### config.mk
export PLATFORM = asap7
export DESIGN_NAME = cva6_su_model_core
export DESIGN_NICKNAME = d
export VERILOG_FILES = /design/src/rtl/cva6_su_model_core.sv
export SDC_FILE = /design/constraint.sdc
export NUM_CORES = 1
export LEC_CHECK = 0
export BUFFER_PORTS_ARGS = -buffer_cell BUFx2_ASAP7_75t_R
export CAP_MARGIN = 10
export CORE_AREA = 1 1 20.5 20.7
export CORNER = TC
export CTS_CLUSTER_SIZE = 16
export DETAILED_ROUTE_END_ITERATION = 12
export DIE_AREA = 0 0 21.5 21.7
export PLACE_DENSITY = 0.79
export SLEW_MARGIN = 20
export SYNTH_ARGS = -nofsm -noshare
export SYNTH_HDL_FRONTEND = slang
export SYNTH_SLANG_ARGS = --single-unit
export TNS_END_PERCENT = 10
### constraint.sdc
# times in ps, capacitances in fF
create_clock -name clk_i -period 345 [get_ports clk_i]
set_clock_uncertainty 10 [all_clocks]
set_input_delay 69 -clock clk_i [delete_from_list [all_inputs] [get_ports clk_i]]
set_output_delay 69 -clock clk_i [all_outputs]
set_load 1 [all_outputs]
### src/rtl/cva6_su_model_core.sv
// Store-unit model: a one-entry acceptance stage feeding a speculative FIFO,
// which commit_i drains into a commit FIFO that memory responses retire.
module cva6_su_model_core #(
    parameter int unsigned SPEC_DEPTH   = 4,
    parameter int unsigned COMMIT_DEPTH = 4
) (
    input  logic        clk_i,
    input  logic        rst_ni,
    input  logic [31:0] instr_i,
    input  logic        instr_valid_i,
    input  logic        commit_i,
    input  logic        store_mem_resp_i,
    output logic        instr_ready_o,
    output logic        pop_st_o,
    output logic        valid_o,
    output logic        commit_ready_o,
    output logic        req_valid_o,
    output logic [31:0] req_addr_o,
    output logic [2:0]  spec_count_o,
    output logic [2:0]  commit_count_o,
    output logic        no_st_pending_o,
    output logic        store_buffer_empty_o
);

    localparam int unsigned SPW = (SPEC_DEPTH > 1) ? $clog2(SPEC_DEPTH) : 1;
    localparam int unsigned CPW = (COMMIT_DEPTH > 1) ? $clog2(COMMIT_DEPTH) : 1;

    logic           stage_valid;
    logic [31:0]    stage_addr;

    logic [31:0]    spec_q [SPEC_DEPTH];
    logic [SPW-1:0] spec_rptr, spec_wptr;
    logic [2:0]     spec_count;

    logic [31:0]    commit_q [COMMIT_DEPTH];
    logic [CPW-1:0] commit_rptr, commit_wptr;
    logic [2:0]     commit_count;

    logic           commit_fire;
    logic           resp_fire;

    function automatic logic [SPW-1:0] spec_inc(input logic [SPW-1:0] p);
        return (p == SPW'(SPEC_DEPTH - 1)) ? '0 : p + SPW'(1);
    endfunction

    function automatic logic [CPW-1:0] commit_inc(input logic [CPW-1:0] p);
        return (p == CPW'(COMMIT_DEPTH - 1)) ? '0 : p + CPW'(1);
    endfunction

    // The staged entry reserves a speculative slot, so the tail write never overflows.
    always_comb begin
        instr_ready_o  = ({1'b0, spec_count} + {3'b000, stage_valid}) < 4'(SPEC_DEPTH);
        pop_st_o       = instr_valid_i && instr_ready_o;
        commit_ready_o = {1'b0, commit_count} < 4'(COMMIT_DEPTH);
        commit_fire    = commit_i && (spec_count != 3'd0) && commit_ready_o;
        resp_fire      = store_mem_resp_i && (commit_count != 3'd0);
    end

    always_ff @(posedge clk_i or negedge rst_ni) begin
        if (!rst_ni) begin
            stage_valid <= 1'b0;
            stage_addr  <= '0;
        end else begin
            stage_valid <= pop_st_o;
            if (pop_st_o) stage_addr <= instr_i;
        end
    end

    always_ff @(posedge clk_i or negedge rst_ni) begin
        if (!rst_ni) begin
            for (int unsigned i = 0; i < SPEC_DEPTH; i++) spec_q[i] <= '0;
            spec_rptr  <= '0;
            spec_wptr  <= '0;
            spec_count <= '0;
        end else begin
            if (stage_valid) begin
                spec_q[spec_wptr] <= stage_addr;
                spec_wptr         <= spec_inc(spec_wptr);
            end
            if (commit_fire) spec_rptr <= spec_inc(spec_rptr);
            case ({stage_valid, commit_fire})
                2'b10:   spec_count <= spec_count + 3'd1;
                2'b01:   spec_count <= spec_count - 3'd1;
                default: spec_count <= spec_count;
            endcase
        end
    end

    always_ff @(posedge clk_i or negedge rst_ni) begin
        if (!rst_ni) begin
            for (int unsigned i = 0; i < COMMIT_DEPTH; i++) commit_q[i] <= '0;
            commit_rptr  <= '0;
            commit_wptr  <= '0;
            commit_count <= '0;
        end else begin
            if (commit_fire) begin
                commit_q[commit_wptr] <= spec_q[spec_rptr];
                commit_wptr           <= commit_inc(commit_wptr);
            end
            if (resp_fire) commit_rptr <= commit_inc(commit_rptr);
            case ({commit_fire, resp_fire})
                2'b10:   commit_count <= commit_count + 3'd1;
                2'b01:   commit_count <= commit_count - 3'd1;
                default: commit_count <= commit_count;
            endcase
        end
    end

    always_comb begin
        valid_o              = stage_valid;
        req_valid_o          = commit_count != 3'd0;
        req_addr_o           = (commit_count != 3'd0) ? commit_q[commit_rptr] : '0;
        spec_count_o         = spec_count;
        commit_count_o       = commit_count;
        no_st_pending_o      = !stage_valid && (spec_count == 3'd0) && (commit_count == 3'd0);
        store_buffer_empty_o = commit_count == 3'd0;
    end

endmodule

### asap7_excerpts/config.mk
# Some lines of asap7/config.mk
# A value set with ?= is a default, which the design's own settings replace.
export DONT_USE_CELLS          = *x1p*_ASAP7* *xp*_ASAP7*
export DONT_USE_CELLS          += SDF* ICG*
export PLACE_DENSITY ?= 0.60
export MIN_ROUTING_LAYER       ?= M2
export MIN_CLK_ROUTING_LAYER   ?= M4
export MAX_ROUTING_LAYER       ?= M7
### asap7_excerpts/tech.lef
# Some lines of asap7/lef/asap7_tech_1x_201209.lef
LAYER M2
  TYPE ROUTING ;
  DIRECTION HORIZONTAL ;
  WIDTH 0.018 ;
  PITCH 0.045 0.036 ;
END M2
LAYER M3
  TYPE ROUTING ;
  DIRECTION VERTICAL ;
  PITCH 0.036 ;
  WIDTH 0.018 ;
END M3
LAYER M4
  TYPE ROUTING ;
  DIRECTION HORIZONTAL ;
  PITCH 0.048 ;
  WIDTH 0.024 ;
END M4
LAYER M5
  TYPE ROUTING ;
  DIRECTION VERTICAL ;
  PITCH 0.048 ;
  WIDTH 0.024 ;
END M5
LAYER M6
  TYPE ROUTING ;
  DIRECTION HORIZONTAL ;
  PITCH 0.064 ;
  WIDTH 0.032 ;
END M6
LAYER M7
  TYPE ROUTING ;
  DIRECTION VERTICAL ;
  PITCH 0.064 ;
  WIDTH 0.032 ;
  TYPE ROUTING ;
  DIRECTION VERTICAL ;
END M7
# Some lines of asap7/lef/asap7sc7p5t_28_R_1x_220121a.lef
SITE asap7sc7p5t
  CLASS CORE ;
  SIZE 0.054 BY 0.270 ;
END asap7sc7p5t
### asap7_excerpts/setRC.tcl
# Some lines of asap7/setRC.tcl
# kohm/um and fF/um, for estimates until the routed wires are extracted.
set_layer_rc -layer M2 -resistance 4.62311E-02 -capacitance 1.84542E-01
set_layer_rc -layer M3 -resistance 3.63251E-02 -capacitance 1.53955E-01
set_layer_rc -layer M4 -resistance 2.03083E-02 -capacitance 1.89434E-01
set_layer_rc -layer M5 -resistance 1.93005E-02 -capacitance 1.71593E-01
set_layer_rc -layer M6 -resistance 1.18619E-02 -capacitance 1.76146E-01
set_layer_rc -layer M7 -resistance 1.25311E-02 -capacitance 1.47030E-01
set_wire_rc -signal -resistance 3.23151E-02 -capacitance 1.73323E-01
set_wire_rc -clock -resistance 5.13971E-02 -capacitance 1.44549E-01
### asap7_excerpts/cells.lib
/* Excerpt of the cell library that the flow read, with its values unchanged. Cells: for some kinds
   of gate, the type with the most total area after synthesis of run 1. It also covers part of the
   worst setup path after synthesis of run 1. Some of that path's arcs have their delay table, with
   only the index points near the path's slews and loads. Of an arc's conditions, only those that
   set its delay on the path are kept. Further tables are examples, with their first few index
   points only. All files have the units and conditions of the first. Everything else is left out.
   */
/* asap7/lib/NLDM/asap7sc7p5t_INVBUF_RVT_TT_nldm_220122.lib.gz */
library (asap7sc7p5t_INVBUF_RVT_TT_nldm_211120) {
  delay_model : table_lookup;
  capacitive_load_unit (1,ff);
  leakage_power_unit : "1pW";
  time_unit : "1ps";
  voltage_unit : "1V";
  nom_temperature : 25;
  nom_voltage : 0.7;
  operating_conditions (PVT_0P7V_25C) {
    process : 1;
    temperature : 25;
    voltage : 0.7;
  }
  lu_table_template (delay_template_7x7_x1) {
    variable_1 : input_net_transition;
    variable_2 : total_output_net_capacitance;
  }
  cell (BUFx2_ASAP7_75t_R) {
    area : 0.0729;
    pin (Y) {
      direction : output;
      function : "A";
      timing () {
        related_pin : "A";
        timing_sense : positive_unate;
        timing_type : combinational;
        cell_rise (delay_template_7x7_x1) {
          index_1 ("10, 20, 40");
          index_2 ("2.88, 5.76, 11.52, 23.04");
          values ( \
            "22.2233, 28.3809, 39.8884, 62.7182", \
            "25.515, 31.5351, 43.0399, 65.9169", \
            "31.04, 37.1229, 48.6769, 71.4952" \
          );
        }
      }
    }
    pin (A) {
      direction : input;
      capacitance : 0.534279;
    }
  }
}
/* asap7/lib/NLDM/asap7sc7p5t_OA_RVT_TT_nldm_211120.lib.gz */
library (asap7sc7p5t_OA_RVT_TT_nldm_211120) {
  lu_table_template (delay_template_7x7_x1) {
    variable_1 : input_net_transition;
    variable_2 : total_output_net_capacitance;
  }
  cell (OA211x2_ASAP7_75t_R) {
    area : 0.11664;
    pin (Y) {
      direction : output;
      function : "(A1 * B * C) + (A2 * B * C)";
      timing () {
        related_pin : "B";
        timing_sense : positive_unate;
        timing_type : combinational;
        when : "(A1 * A2 * C)";
        cell_fall (delay_template_7x7_x1) {
          index_1 ("10, 20");
          index_2 ("1.44, 2.88");
          values ( \
            "36.8354, 40.8781", \
            "40.1358, 44.159" \
          );
        }
      }
    }
    pin (A1) {
      direction : input;
      capacitance : 0.488092;
    }
    pin (A2) {
      direction : input;
      capacitance : 0.516908;
    }
    pin (B) {
      direction : input;
      capacitance : 0.393812;
    }
    pin (C) {
      direction : input;
      capacitance : 0.404454;
    }
  }
  cell (OA21x2_ASAP7_75t_R) {
    area : 0.10206;
    leakage_power () {
      value : 177.822;
    }
    pin (Y) {
      direction : output;
      function : "(A1 * B) + (A2 * B)";
      timing () {
        related_pin : "A2";
        timing_sense : positive_unate;
        timing_type : combinational;
        cell_fall (delay_template_7x7_x1) {
          index_1 ("5, 10, 20");
          index_2 ("1.44, 2.88, 5.76");
          values ( \
            "23.7496, 27.2029, 32.9431", \
            "25.1128, 28.5773, 34.3032", \
            "28.2634, 31.7266, 37.4671" \
          );
        }
      }
    }
    pin (A1) {
      direction : input;
      capacitance : 0.554684;
    }
    pin (A2) {
      direction : input;
      capacitance : 0.584891;
    }
    pin (B) {
      direction : input;
      capacitance : 0.572654;
    }
  }
}
/* asap7/lib/NLDM/asap7sc7p5t_SEQ_RVT_TT_nldm_220123.lib */
library (asap7sc7p5t_SEQ_RVT_TT_nldm_220123) {
  lu_table_template (delay_template_7x7) {
    variable_1 : input_net_transition;
    variable_2 : total_output_net_capacitance;
  }
  power_lut_template (passive_power_template_7x1) {
    variable_1 : input_transition_time;
  }
  cell (DFFASRHQNx1_ASAP7_75t_R) {
    area : 0.37908;
    leakage_power () {
      value : 288.555;
    }
    pin (QN) {
      direction : output;
      function : "IQN";
      timing () {
        related_pin : "CLK";
        timing_sense : non_unate;
        timing_type : rising_edge;
        cell_rise (delay_template_7x7) {
          index_1 ("5, 10");
          index_2 ("0.72, 1.44, 2.88");
          values ( \
            "51.286, 56.4726, 65.0016", \
            "53.0107, 58.1956, 66.7304" \
          );
        }
      }
    }
    pin (CLK) {
      direction : input;
      capacitance : 0.462899;
      internal_power () {
        when : "(!D * !RESETN * !SETN * !QN)";
        rise_power (passive_power_template_7x1) {
          index_1 ("5, 10, 20");
          values ( \
            "0.267014, 0.264108, 0.259228" \
          );
        }
      }
    }
    pin (D) {
      direction : input;
      capacitance : 0.561679;
    }
    pin (RESETN) {
      direction : input;
      capacitance : 0.73979;
    }
    pin (SETN) {
      direction : input;
      capacitance : 1.07945;
    }
    ff (IQN,IQNN) {
      clear : "!SETN";
      clocked_on : "CLK";
      next_state : "!D";
      preset : "!RESETN";
    }
  }
}
/* asap7/lib/NLDM/asap7sc7p5t_SIMPLE_RVT_TT_nldm_211120.lib.gz */
library (asap7sc7p5t_SIMPLE_RVT_TT_nldm_211120) {
  lu_table_template (delay_template_7x7_x1) {
    variable_1 : input_net_transition;
    variable_2 : total_output_net_capacitance;
  }
  power_lut_template (power_template_7x7_x1) {
    variable_1 : input_transition_time;
    variable_2 : total_output_net_capacitance;
  }
  cell (NAND2x1_ASAP7_75t_R) {
    area : 0.08748;
    leakage_power () {
      value : 91.2355;
    }
    pin (Y) {
      direction : output;
      function : "(!A) + (!B)";
      timing () {
        related_pin : "A";
        timing_sense : negative_unate;
        timing_type : combinational;
        cell_fall (delay_template_7x7_x1) {
          index_1 ("20, 40, 80, 160");
          index_2 ("0.72, 1.44, 2.88");
          values ( \
            "10.6367, 13.1409, 17.5877", \
            "13.2224, 16.3091, 21.5071", \
            "16.2852, 20.5129, 27.1652", \
            "19.0939, 25.0875, 34.4201" \
          );
        }
      }
      internal_power () {
        related_pin : "B";
        rise_power (power_template_7x7_x1) {
          index_1 ("5, 10, 20");
          index_2 ("0.72, 1.44");
          values ( \
            "0.193895, 0.201608", \
            "0.186267, 0.19231", \
            "0.178721, 0.183319" \
          );
        }
      }
    }
    pin (A) {
      direction : input;
      capacitance : 0.990183;
    }
    pin (B) {
      direction : input;
      capacitance : 0.990331;
    }
  }
}
; Cells and area after synthesis of run 1, for the excerpt's cell types
[synth_cells_by_type]
columns = lib_cell, n, area_um2
row1 = DFFASRHQNx1, 303, 114.861
row2 = NAND2x1, 290, 25.369
row3 = OA21x2, 227, 23.168
row4 = OA211x2, 99, 11.547
row5 = BUFx2, 69, 5.030
row6 = types not in the excerpt (20), 520, 44.104
row7 = total, 1508, 224.080

; Cell delays on the worst setup path before layout of run 1
; OpenSTA, ideal clock, no wires.
[synth_launch]
path_kind = reg-to-output
launch_clock_arrival_ps = 0.0
[synth_arcs]
columns = lib_cell, pins, edge_in_out, input_transition_ps, fanout, load_cap_fF, cell_delay_ps, t_out_ps
row1 = DFFASRHQNx1, CLK to QN, rise to rise, 0.0, 4, 2.14, 58.9, 58.9
row2 = BUFx2, A to Y, rise to rise, 32.6, 10, 5.34, 34.2, 93.1
row3 = BUFx2, A to Y, rise to rise, 27.5, 10, 9.90, 41.9, 135.0
row4 = NAND2x1, A to Y, rise to fall, 46.9, 1, 0.39, 12.2, 147.2
row5 = OA211x2, B to Y, fall to fall, 11.4, 1, 0.58, 34.9, 182.1
row6 = OA21x2, A2 to Y, fall to fall, 12.7, 1, 1.00, 24.9, 207.0
[synth_path_end]
arrival_ps = 207.0
t_required_ps = 266.0
path_slack_ps = 59.0

==> metrics.txt, run 1 <==
Setup crit end=req_addr_o[17]; worst setup margin=-55.5 ps; DRC Markers=0; WP data required=266 ps; share of cells above drive strength 1=0.350; GR Util M2=0.267; R2R Setup Slk=20 ps; Ys Warns=1; fin crit share=1.16; setup TNS=-1642 ps; CTS tree=built; Starting Density=0.593; Post-Synthesis Cells=1508; die area=467 um^2; WL M2=1540 um; M4 wire length=473 um; Die Ht=21.7 um; Fillers=1976; Period minus WS final=400 ps; crit start category=flip-flop; CTS Buf Count=37; worst endpoint data arrival time=321 ps; M3 usage=0.218; RR Startpoint=spec_count_o[2]$_DFFE_PN0P_; Synth cell types=25; CTS sink cnt=303; Max clock buf depth=3; crit path cell chain=BUFx6f -> BUFx16f -> NAND2x1 -> OA211x2 -> OA21x2 -> BUFx2; CP endpoint kind=output pin; CP Class=reg2out; Slew headroom=0.451; Pre-antenna DRT Iters=3; R2R depth=5; PD cells=23100 nW/um^2; via count=14700; slowest stage delay, CP=60 ps; CP max stage cell=DFFASRHQNx1; per-cell routed wire length=2.00 um; Congestion Overflow GR=0; FMAX=2500 MHz; worst vdd rail ir drop=6.78 mV; overall power=6.01 mW; Crit. Startpoint=commit_rptr[0]$_DFFE_PN0P_; post-route ant nets=0; Setup violations, final=35; DIE WIDTH=21.5 um; Pleak=177 nW; Critical Path Fanout Max=24; syn_area_per_cell=0.149 um^2; Yosys reg bits=303; area leader, netlist=DFFASRHQNx1; final WL=4190 um; mapped cell area=224 um^2; Synth area leaders=DFFASRHQNx1, NAND2x1, OA21x2; final hold violation count=0; diode count=0; Slew Viols, Final=0; clock slew seen by the registers of the worst setup and hold paths=15 ps; r2r endpoint=commit_q[102]$_DFFE_PN0P_; Core Area=378 um^2; clock latency on the worst-skew pair=97 ps; area share of the largest cell type after synthesis=0.513; Slew @ Worst Pin=176 ps; H-tree depth=2; # IOs=82; global-route usage over all layers=0.107; IO buf count=81; Layout area overhead=15.9%; Max Cap Viol=0; DPL Wire Length=2590 um; status=finished with violations; M4 global-route usage=0.0212; largest net degree at the start of global routing=65; Layout Nets=1969; first-pass GRT wire length=6660 um; clk root buf=BUFx4; Starting DRT DRC Count=284; hold crit path type=in2async; Vias/cell=6.99; vias in the first global route=13400; GRT Max-Usage Layer=M2; final RePlAce weighted congestion=0.539; unrepaired setup endpoints after global routing=true; failing checks=negative setup slack; routed length on M3=2080 um; Row Count=72; Seq/Total Area, Yosys=0.513
## synth_stat cells
cell,number
DFFASRHQNx1,303
NAND2x1,290
OA21x2,227
INVx1,142
AO21x1,100
OA211x2,99
BUFx2,69
NOR2x1,67
AND2x2,66
AOI21x1,64
BUFx3,25
AND3x1,9
BUFx12f,9
XNOR2x2,9
OR4x1,8
BUFx6f,6
OR3x1,4
BUFx4f,2
OAI21x1,2
XOR2x2,2
AND3x2,1
INVx2,1
NAND2x2,1
OR2x2,1
TIEHIx1,1
## logic make-up after synthesis
kind of cell / Yosys count / synth area share
AO/OA/AOI/OAI: 492 / 0.228
AND/OR/NAND/NOR: 447 / 0.175
flip-flops: 303 / 0.513
buffers and inverters: 254 / 0.0757
XOR/XNOR: 11 / 0.00787
other: 1 / 0.000195
## per-layer routing
metal,part of all wire,up-vias
M7,0,-
M6,0,0
M5,0.022,0
M4,0.11,98
M3,0.50,892
M2,0.37,8215
M1,-,5454
## worst min path at each step
stage                                          to  slack (ps)  depth (start not counted)
floorplan           commit_count_o[0]$_DFFE_PN0P_          38                          0
global placement           spec_q[33]$_DFFE_PN0P_          49                          1
detailed placement         spec_q[32]$_DFFE_PN0P_          49                          1
CTS                         spec_q[9]$_DFFE_PN0P_           3                          3
global route               spec_q[45]$_DFFE_PN0P_           3                          3
finish                     spec_q[40]$_DFFE_PN0P_           5                          3
## per-stage QoR
stage / setup slack [ps] / instance area, um^2 / hold slack, ps / cells / utilization
6_report: -55.5 / 260 / 4.71 / 2097 / 0.687
5_1_grt: -64.1 / 260 / 3.24 / 2097 / 0.687
4_1_cts: -50.2 / 259 / 3.47 / 2094 / 0.685
3_5_place_dp: 43.6 / 242 / 48.9 / 1962 / 0.640
3_3_place_gp: 48.2 / 242 / 48.5 / 1962 / 0.640
2_1_floorplan: 59.0 / 237 / 37.8 / 1810 / -
## cell type report
cell class                      count  area (um^2)  share of cell area
Sequential cell                   303          115               0.442
Multi-Input combinational cell    950         93.6               0.360
Timing Repair Buffer              194         18.3              0.0706
Tie cell                          303         13.3              0.0510
Clock buffer                       59         9.10              0.0350
Inverter                          143         6.28              0.0242
Tap cell                          144         4.20              0.0162
Clock inverter                      1       0.0729            0.000281
## state kept, by name, summed over array words and instances, names as in the netlist
| register | count |
|---|---|
| spec_rptr | 2 |
| stage_addr | 32 |
| spec_count_o | 3 |
| spec_q | 128 |
| commit_q | 128 |
| commit_rptr | 2 |
| valid_o | 1 |
| commit_wptr | 2 |
| spec_wptr | 2 |
| commit_count_o | 3 |
## power by group
group	switching, mW	leakage [nW]	internal, mW
clock	0.353	12.2	0.494
combinational	1.37	108	1.53
sequential	0.440	56.7	1.82
total	2.16	177	3.85
## timing repair
item | 4_1_cts | 5_1_grt
hold buffers | 68 | 0
cloned | 3 | 3
endpoints found under the hold margin | 113 | 0
setup buffers | 1 | 0
pin swaps | 22 | 2
endpoints found under the setup margin | 36 | 36
resized for setup | 38 | 2
## layout by cell type, fill, tap and decap left out, drive strengths merged
cell type  Yosys  layout
DFFASRHQN    303     303
OR3            4       4
TIEHI          1     303
NOR2          67      67
OA21         227     227
AND3          10      10
AND2          66      66
XNOR2          9       9
OA211         99      99
INV          143     144
OR2            1       1
XOR2           2       2
AO21         100     100
OAI21          2       2
BUF          111     253
OR4            8       8
NAND2        291     291
AOI21         64      64
## critical path, delay by kind of cell (launching register included)
family	cells	cell delay [ps]
AO/OA/AOI/OAI	2	61
buffers and inverters	3	81
flip-flops	1	60
AND/OR/NAND/NOR	1	13
Note: power is estimated with default switching activity, not from simulation.
==> inputs of run 2 (changes only) <==
--- a/config.mk
+++ b/config.mk
@@ -7,12 +7,12 @@
 export LEC_CHECK = 0
 export BUFFER_PORTS_ARGS = -buffer_cell BUFx2_ASAP7_75t_R
 export CAP_MARGIN = 10
-export CORE_AREA = 1 1 20.5 20.7
+export CORE_AREA = 1 1 21.2 21.4
 export CORNER = TC
 export CTS_CLUSTER_SIZE = 16
 export DETAILED_ROUTE_END_ITERATION = 12
-export DIE_AREA = 0 0 21.5 21.7
-export PLACE_DENSITY = 0.79
+export DIE_AREA = 0 0 22.2 22.4
+export PLACE_DENSITY = 0.78
 export SLEW_MARGIN = 20
 export SYNTH_ARGS = -nofsm -noshare
 export SYNTH_HDL_FRONTEND = slang
==> constraint.sdc (replaced) <==
# times in ps, capacitances in fF
create_clock -name clk_i -period 335 [get_ports clk_i]
set_clock_uncertainty 10 [all_clocks]
set_input_delay 67 -clock clk_i [delete_from_list [all_inputs] [get_ports clk_i]]
set_output_delay 67 -clock clk_i [all_outputs]
set_load 1 [all_outputs]
==> run 2 against run 1 <==
  * The flow still finishes with violations (negative setup slack)
  * Wire length increased by 1.9%
  * Final cell count increased by 0.48%
  * Register-to-register slack improved by 4 ps
  * Count of clock-buffer cells in the layout decreased by 3
  * Sequential cell count unchanged
  * Worst hold slack improved by 4.0 ps
  * Die area increased by 6.6%
  * Critical path depth unchanged
  * Critical endpoint is now req_addr_o[3]
==> metrics.txt, run 2 (synthesis gave the netlist of run 1 again) <==
Layout Nets=1975; Crit path buffers/inverters=3; DIE WIDTH=22.2 um; Inst Count DP=1976; via count=14700; die area=497 um^2; Die Ht=22.4 um; final RePlAce weighted congestion=0.554; post-route ant nets=0; # IOs=82; Setup WS pre-CTS=31.0 ps; Period minus WS final=394 ps; non-filler cells, final=2107; Setup crit end=req_addr_o[3]; CTS sink cnt=303; Regs by FF count=commit_q: 128 flops, spec_q: 128 flops, stage_addr: 32 flops; clk root buf=BUFx4; Setup violations, final=35; r2r endpoint=commit_q[10]$_DFFE_PN0P_; Slew @ Worst Pin=146 ps; share of cells above drive strength 1=0.348; Critical Path Fanout Max=12; clock latency on the worst-skew pair=99 ps; Pleak=175 nW; H-tree depth=2; worst setup margin=-59.2 ps; Max Cap Viol=0; setup TNS=-1845 ps; Vias/cell=6.99; slowest stage delay, CP=59 ps; WP data required=258 ps; Starting DRT DRC Count=294; final core utilization=0.633; DRC Markers=0; most frequent cells in the layout=DFFASRHQNx1, TIEHIx1, NAND2x1; first-pass GRT wire length=6820 um; Core Area=408 um^2; top cell family by delay on the critical path=buffers and inverters; Layout area overhead=15.3%; overall power=6.10 mW; worst endpoint data arrival time=317 ps; Slew Viols, Final=0; fin crit share=1.18; CP endpoint kind=output pin; unrepaired setup endpoints after global routing=true; CTS tree=built; CP max stage cell=DFFASRHQNx1; status=finished with violations; CP Class=reg2out; global-route usage over all layers=0.105; clock slew seen by the registers of the worst setup and hold paths=15 ps; Slew headroom=0.545; PD cells=23600 nW/um^2; Row Count=75; diode count=0; FMAX=2540 MHz; fin area=258 um^2; IO buf count=81; failing checks=negative setup slack; worst vdd rail ir drop=7.11 mV; CTS Buf Count=37; per-cell routed wire length=2.03 um; final hold violation count=0; final WL=4270 um; Min Hold Slack=8.68 ps; vias in the first global route=13400; crit path cell chain=BUFx6f -> BUFx24 -> NAND2x2 -> OA211x2 -> OA21x2 -> BUFx2; Starting Density=0.549; Fillers=2107; R2R Setup Slk=23 ps; Congestion Overflow GR=0; dpl cell area=243 um^2; Pre-antenna DRT Iters=4; hold crit path type=in2async; crit start category=flip-flop; Worst path depth=6; DPL Wire Length=2660 um; Crit. Startpoint=commit_rptr[0]$_DFFE_PN0P_; largest net degree at the start of global routing=66; Max clock buf depth=3; RR Startpoint=spec_count_o[2]$_DFFE_PN0P_; R2R depth=5
[run 2: cell types whose count changed in the layout (fill, tap and decap cells not counted)]
cell / previous run / this run
BUFx16f: 5 / 3
INVx1: 141 / 142
INVx2: 2 / 1
INVx3: 1 / 2
BUFx6f: 15 / 19
NAND2x1: 269 / 275
BUFx8: 46 / 39
BUFx10: 7 / 2
BUFx2: 151 / 153
BUFx3: 21 / 32
NAND2x2: 22 / 16
[run 2: cell type report]
class / instances / area [um^2] / area share
clock inverters: 2 / 0.146 / 0.000564
flip-flops and latches: 303 / 115 / 0.445
tie cells: 303 / 13.3 / 0.0513
multi-input cells: 950 / 93.2 / 0.361
inverters: 143 / 6.27 / 0.0243
repair buffers: 200 / 18.1 / 0.0701
clock buffers: 56 / 8.14 / 0.0315
well taps: 150 / 4.37 / 0.0169
[run 2: report_power, final]
part | internal [mW] | total (mW) | switching, mW
combinational | 1.55 | 2.96 | 1.40
sequential | 1.88 | 2.33 | 0.448
clock | 0.450 | 0.816 | 0.366
total | 3.88 | 6.10 | 2.22
[run 2: layer usage]
metal | global-route usage | wire length, um | vias to the layer above
M1 | - | - | 5464
M2 | 0.257 | 1600 | 8299
M3 | 0.217 | 2160 | 862
M4 | 0.0190 | 416 | 108
M5 | 0.0218 | 98 | 0
M6 | 0 | 0 | 0
M7 | 0 | 0 | -
[run 2: worst min-delay path by stage]
stage	from	to	slack, ps	depth (start not counted)
after floorplan	rst_ni	commit_count_o[0]$_DFFE_PN0P_	36	0
after global placement	spec_q[43]$_DFFE_PN0P_	spec_q[43]$_DFFE_PN0P_	48	1
after detailed placement	spec_q[36]$_DFFE_PN0P_	spec_q[36]$_DFFE_PN0P_	49	1
after CTS	rst_ni	spec_q[51]$_DFFE_PN0P_	6	3
after global routing	rst_ni	spec_q[83]$_DFFE_PN0P_	4	3
final	rst_ni	commit_q[21]$_DFFE_PN0P_	9	3
[run 2: tightest hold or removal path: stages]
cell and delay, ps:
BUFx2 14, BUFx8 26, BUFx8 33
[run 2: timing repair]
item                       CTS  global route
pin swaps                   14             1
hold endpoints to repair    84             0
setup endpoints to repair   36            36
cloned                       3             0
hold buffers                67             0
setup buffers                3             0
==> inputs of run 3 (changes only) <==
--- a/config.mk
+++ b/config.mk
@@ -5,14 +5,15 @@
 export SDC_FILE = /design/constraint.sdc
 export NUM_CORES = 1
 export LEC_CHECK = 0
+export ABC_AREA = 1
 export BUFFER_PORTS_ARGS = -buffer_cell BUFx2_ASAP7_75t_R
 export CAP_MARGIN = 10
-export CORE_AREA = 1 1 21.2 21.4
+export CORE_AREA = 1 1 21.5 21.7
 export CORNER = TC
 export CTS_CLUSTER_SIZE = 16
 export DETAILED_ROUTE_END_ITERATION = 12
-export DIE_AREA = 0 0 22.2 22.4
-export PLACE_DENSITY = 0.78
+export DIE_AREA = 0 0 22.5 22.7
+export PLACE_DENSITY = 0.81
 export SLEW_MARGIN = 20
 export SYNTH_ARGS = -nofsm -noshare
 export SYNTH_HDL_FRONTEND = slang
==> run 3 against run 2 <==
  * The flow still finishes with violations (negative setup slack)
  * Clock power increased by 11%
  * Via count increased by 5.5%
  * Sequential cell count unchanged
  * Global-route usage increased by 0.40 points
  * First-iteration DRC count increased by 8.2%
==> metrics.txt, run 3 <==
CP max stage cell=DFFASRHQNx1; Core Area=420 um^2; Critical Path Fanout Max=8; FMAX=2570 MHz; power share of the combinational group=0.534; routed length on M3=2310 um; Yosys reg bits=303; most frequent CP cell=AO21x1; CTS sink cnt=303; first-pass GRT wire length=7320 um; Top Layer Used=M5; share of cells above drive strength 1=0.218; post-route ant nets=0; Starting Density=0.553; Crit path buffers/inverters=3; CTS Buf Count=36; Max Cap Viol=0; Seq/Total Area, Yosys=0.494; WL M2=1570 um; worst setup margin=-53.8 ps; Worst path depth=6; Die Ht=22.7 um; most frequent cells in the layout=DFFASRHQNx1, TIEHIx1, OAI21x1; Clock power frac=0.146; worst endpoint data arrival time=312 ps; clk root buf=BUFx4; Slew @ Worst Pin=198 ps; fin crit share=1.16; via count=15500; die area=511 um^2; crit start category=flip-flop; clock slew seen by the registers of the worst setup and hold paths=15 ps; Psw=2.57 mW; Row Count=76; count leader, synth=DFFASRHQNx1; Synth Flop Type=DFFASRHQNx1; P_int=3.66 mW; Crit. Startpoint=commit_rptr[0]$_DFFE_PN0P_; CTS tree=built; largest net degree at the start of global routing=111; IO buf count=81; Post-Synthesis Cells=1561; Slew headroom=0.383; diode count=0; area leader, netlist=DFFASRHQNx1; area share of the largest cell type after synthesis=0.494; Setup crit end=req_addr_o[4]; Async SR Flop Fraction=1.00; PD cells=23200 nW/um^2; CP endpoint kind=output pin; Pleak=172 nW; R2R Setup Slk=26 ps; DIE WIDTH=22.5 um; # IOs=82; global-route usage over all layers=0.109; dpl cell area=251 um^2; final RePlAce weighted congestion=0.556; Layout Nets=2038; failing checks=negative setup slack; R2R depth=7; Slew Viols, Final=0; DRC Markers=0; DPL Wire Length=2910 um; Setup violations, final=37; Starting DRT DRC Count=318; M4 wire length=559 um; Vias/cell=7.13; mapped cell area=232 um^2; syn_area_per_cell=0.149 um^2; vias in the first global route=14400; Synth area leaders=DFFASRHQNx1, OAI21x1, AO21x1; hold crit path type=in2reg; top cell family by delay on the critical path=buffers and inverters; Regs by FF count=commit_q: 128 flops, spec_q: 128 flops, stage_addr: 32 flops; unrepaired setup endpoints after global routing=true; RR Startpoint=commit_count_o[2]$_DFFE_PN0P_; slowest stage delay, CP=72 ps; sw frac=0.413; fin area=269 um^2; CP Class=reg2out; Synth cell types=29; per-cell routed wire length=2.07 um; sequential power share=0.320; setup TNS=-1714 ps; status=finished with violations; Max clock buf depth=3; H-tree depth=2; Layout area overhead=15.6%; clock latency on the worst-skew pair=98 ps; WP data required=258 ps; r2r endpoint=commit_q[77]$_DFFE_PN0P_; Congestion Overflow GR=0; Pre-antenna DRT Iters=4; final hold violation count=0; final WL=4520 um; worst vdd rail ir drop=8.37 mV; Period minus WS final=389 ps; Setup WS pre-CTS=29.6 ps; crit path cell chain=BUFx6f -> BUFx10 -> AO21x1 -> AO21x1 -> AOI21x1 -> BUFx3; most instantiated cells after synthesis=DFFASRHQNx1, OAI21x1, AO21x1, INVx1, NOR2x1; Ys Warns=1
run 3: cell count changes in the layout (fill, tap and decap cells not counted), sizes merged, moves of 9 or more:
| cell | change |
|---|---|
| AO21 | +189 |
| AOI21 | -28 |
| BUF | +24 |
| INV | +39 |
| NAND2 | -212 |
| NOR2 | +41 |
| OA21 | -194 |
| OA211 | -99 |
| OA22 | +32 |
| OAI21 | +290 |
| XOR2 | +9 |
run 3: worst min path at each step:
stage | startpoint | cells after the start | end | slack [ps]
global placement | stage_addr[26]$_DFFE_PN0P_ | 1 | stage_addr[26]$_DFFE_PN0P_ | 47
global route | store_mem_resp_i | 3 | commit_rptr[0]$_DFFE_PN0P_ | 4
floorplan | rst_ni | 0 | commit_count_o[0]$_DFFE_PN0P_ | 36
CTS | rst_ni | 2 | commit_q[45]$_DFFE_PN0P_ | 2
detailed placement | stage_addr[4]$_DFFE_PN0P_ | 1 | stage_addr[4]$_DFFE_PN0P_ | 47
finish | store_mem_resp_i | 3 | commit_rptr[0]$_DFFE_PN0P_ | 9
run 3: through the flow:
step / util / std cells / power [mW] / hold slack (ps)
after floorplan: - / 1863 / 4.72 / 35.8
after global placement: 0.597 / 2036 / 5.14 / 46.7
after detailed placement: 0.597 / 2036 / 5.18 / 47.2
after CTS: 0.636 / 2172 / 6.17 / 2.00
after global routing: 0.640 / 2179 / 6.45 / 4.26
final: 0.640 / 2179 / 6.23 / 8.92
run 3: power by group through the flow:
stage               sequential (mW)  combinational, mW  clock, mW
floorplan                      1.96               2.75          0
global placement               2.01               3.13          0
detailed placement             2.02               3.17          0
CTS                            1.99               3.27      0.907
global route                   2.02               3.49      0.943
finish                         1.99               3.33      0.907
run 3: worst min-delay path: cells and delay by family:
kind	cells	cell delay, ps
XOR/XNOR	1	30
buffers and inverters	1	16
AO/OA/AOI/OAI	1	17
run 3: cells by family after synthesis:
| group | Yosys count | synth area share |
|---|---|---|
| other cells | 1 | 0.000188 |
| buf+inv | 300 | 0.0877 |
| xor+xnor | 12 | 0.00835 |
| simple gates | 263 | 0.101 |
| compound gates | 682 | 0.308 |
| flops | 303 | 0.494 |
run 3: layout make-up:
class,instances,area [um^2]
Clock buffer,61,9.40
Clock inverter,3,0.219
Fill cell,2081,151
Inverter,181,8.15
Multi-Input combinational cell,957,97.3
Sequential cell,303,115
Tap cell,152,4.43
Tie cell,303,13.3
Timing Repair Buffer,219,21.1
run 3: timing repair:
item	in CTS	in global routing
cloned	4	2
hold buffers	65	3
pin swaps	11	33
endpoints found under the hold margin	135	36
setup endpoints to repair	37	37
setup buffers	3	1
gates resized for setup	32	33
run 3: routing by layer:
metal / track usage / vias up
M6: 0 / 0
M7: 0 / -
M5: 0.0162 / 0
M2: 0.263 / 8671
M4: 0.0211 / 95
M1: - / 5709
M3: 0.232 / 1066
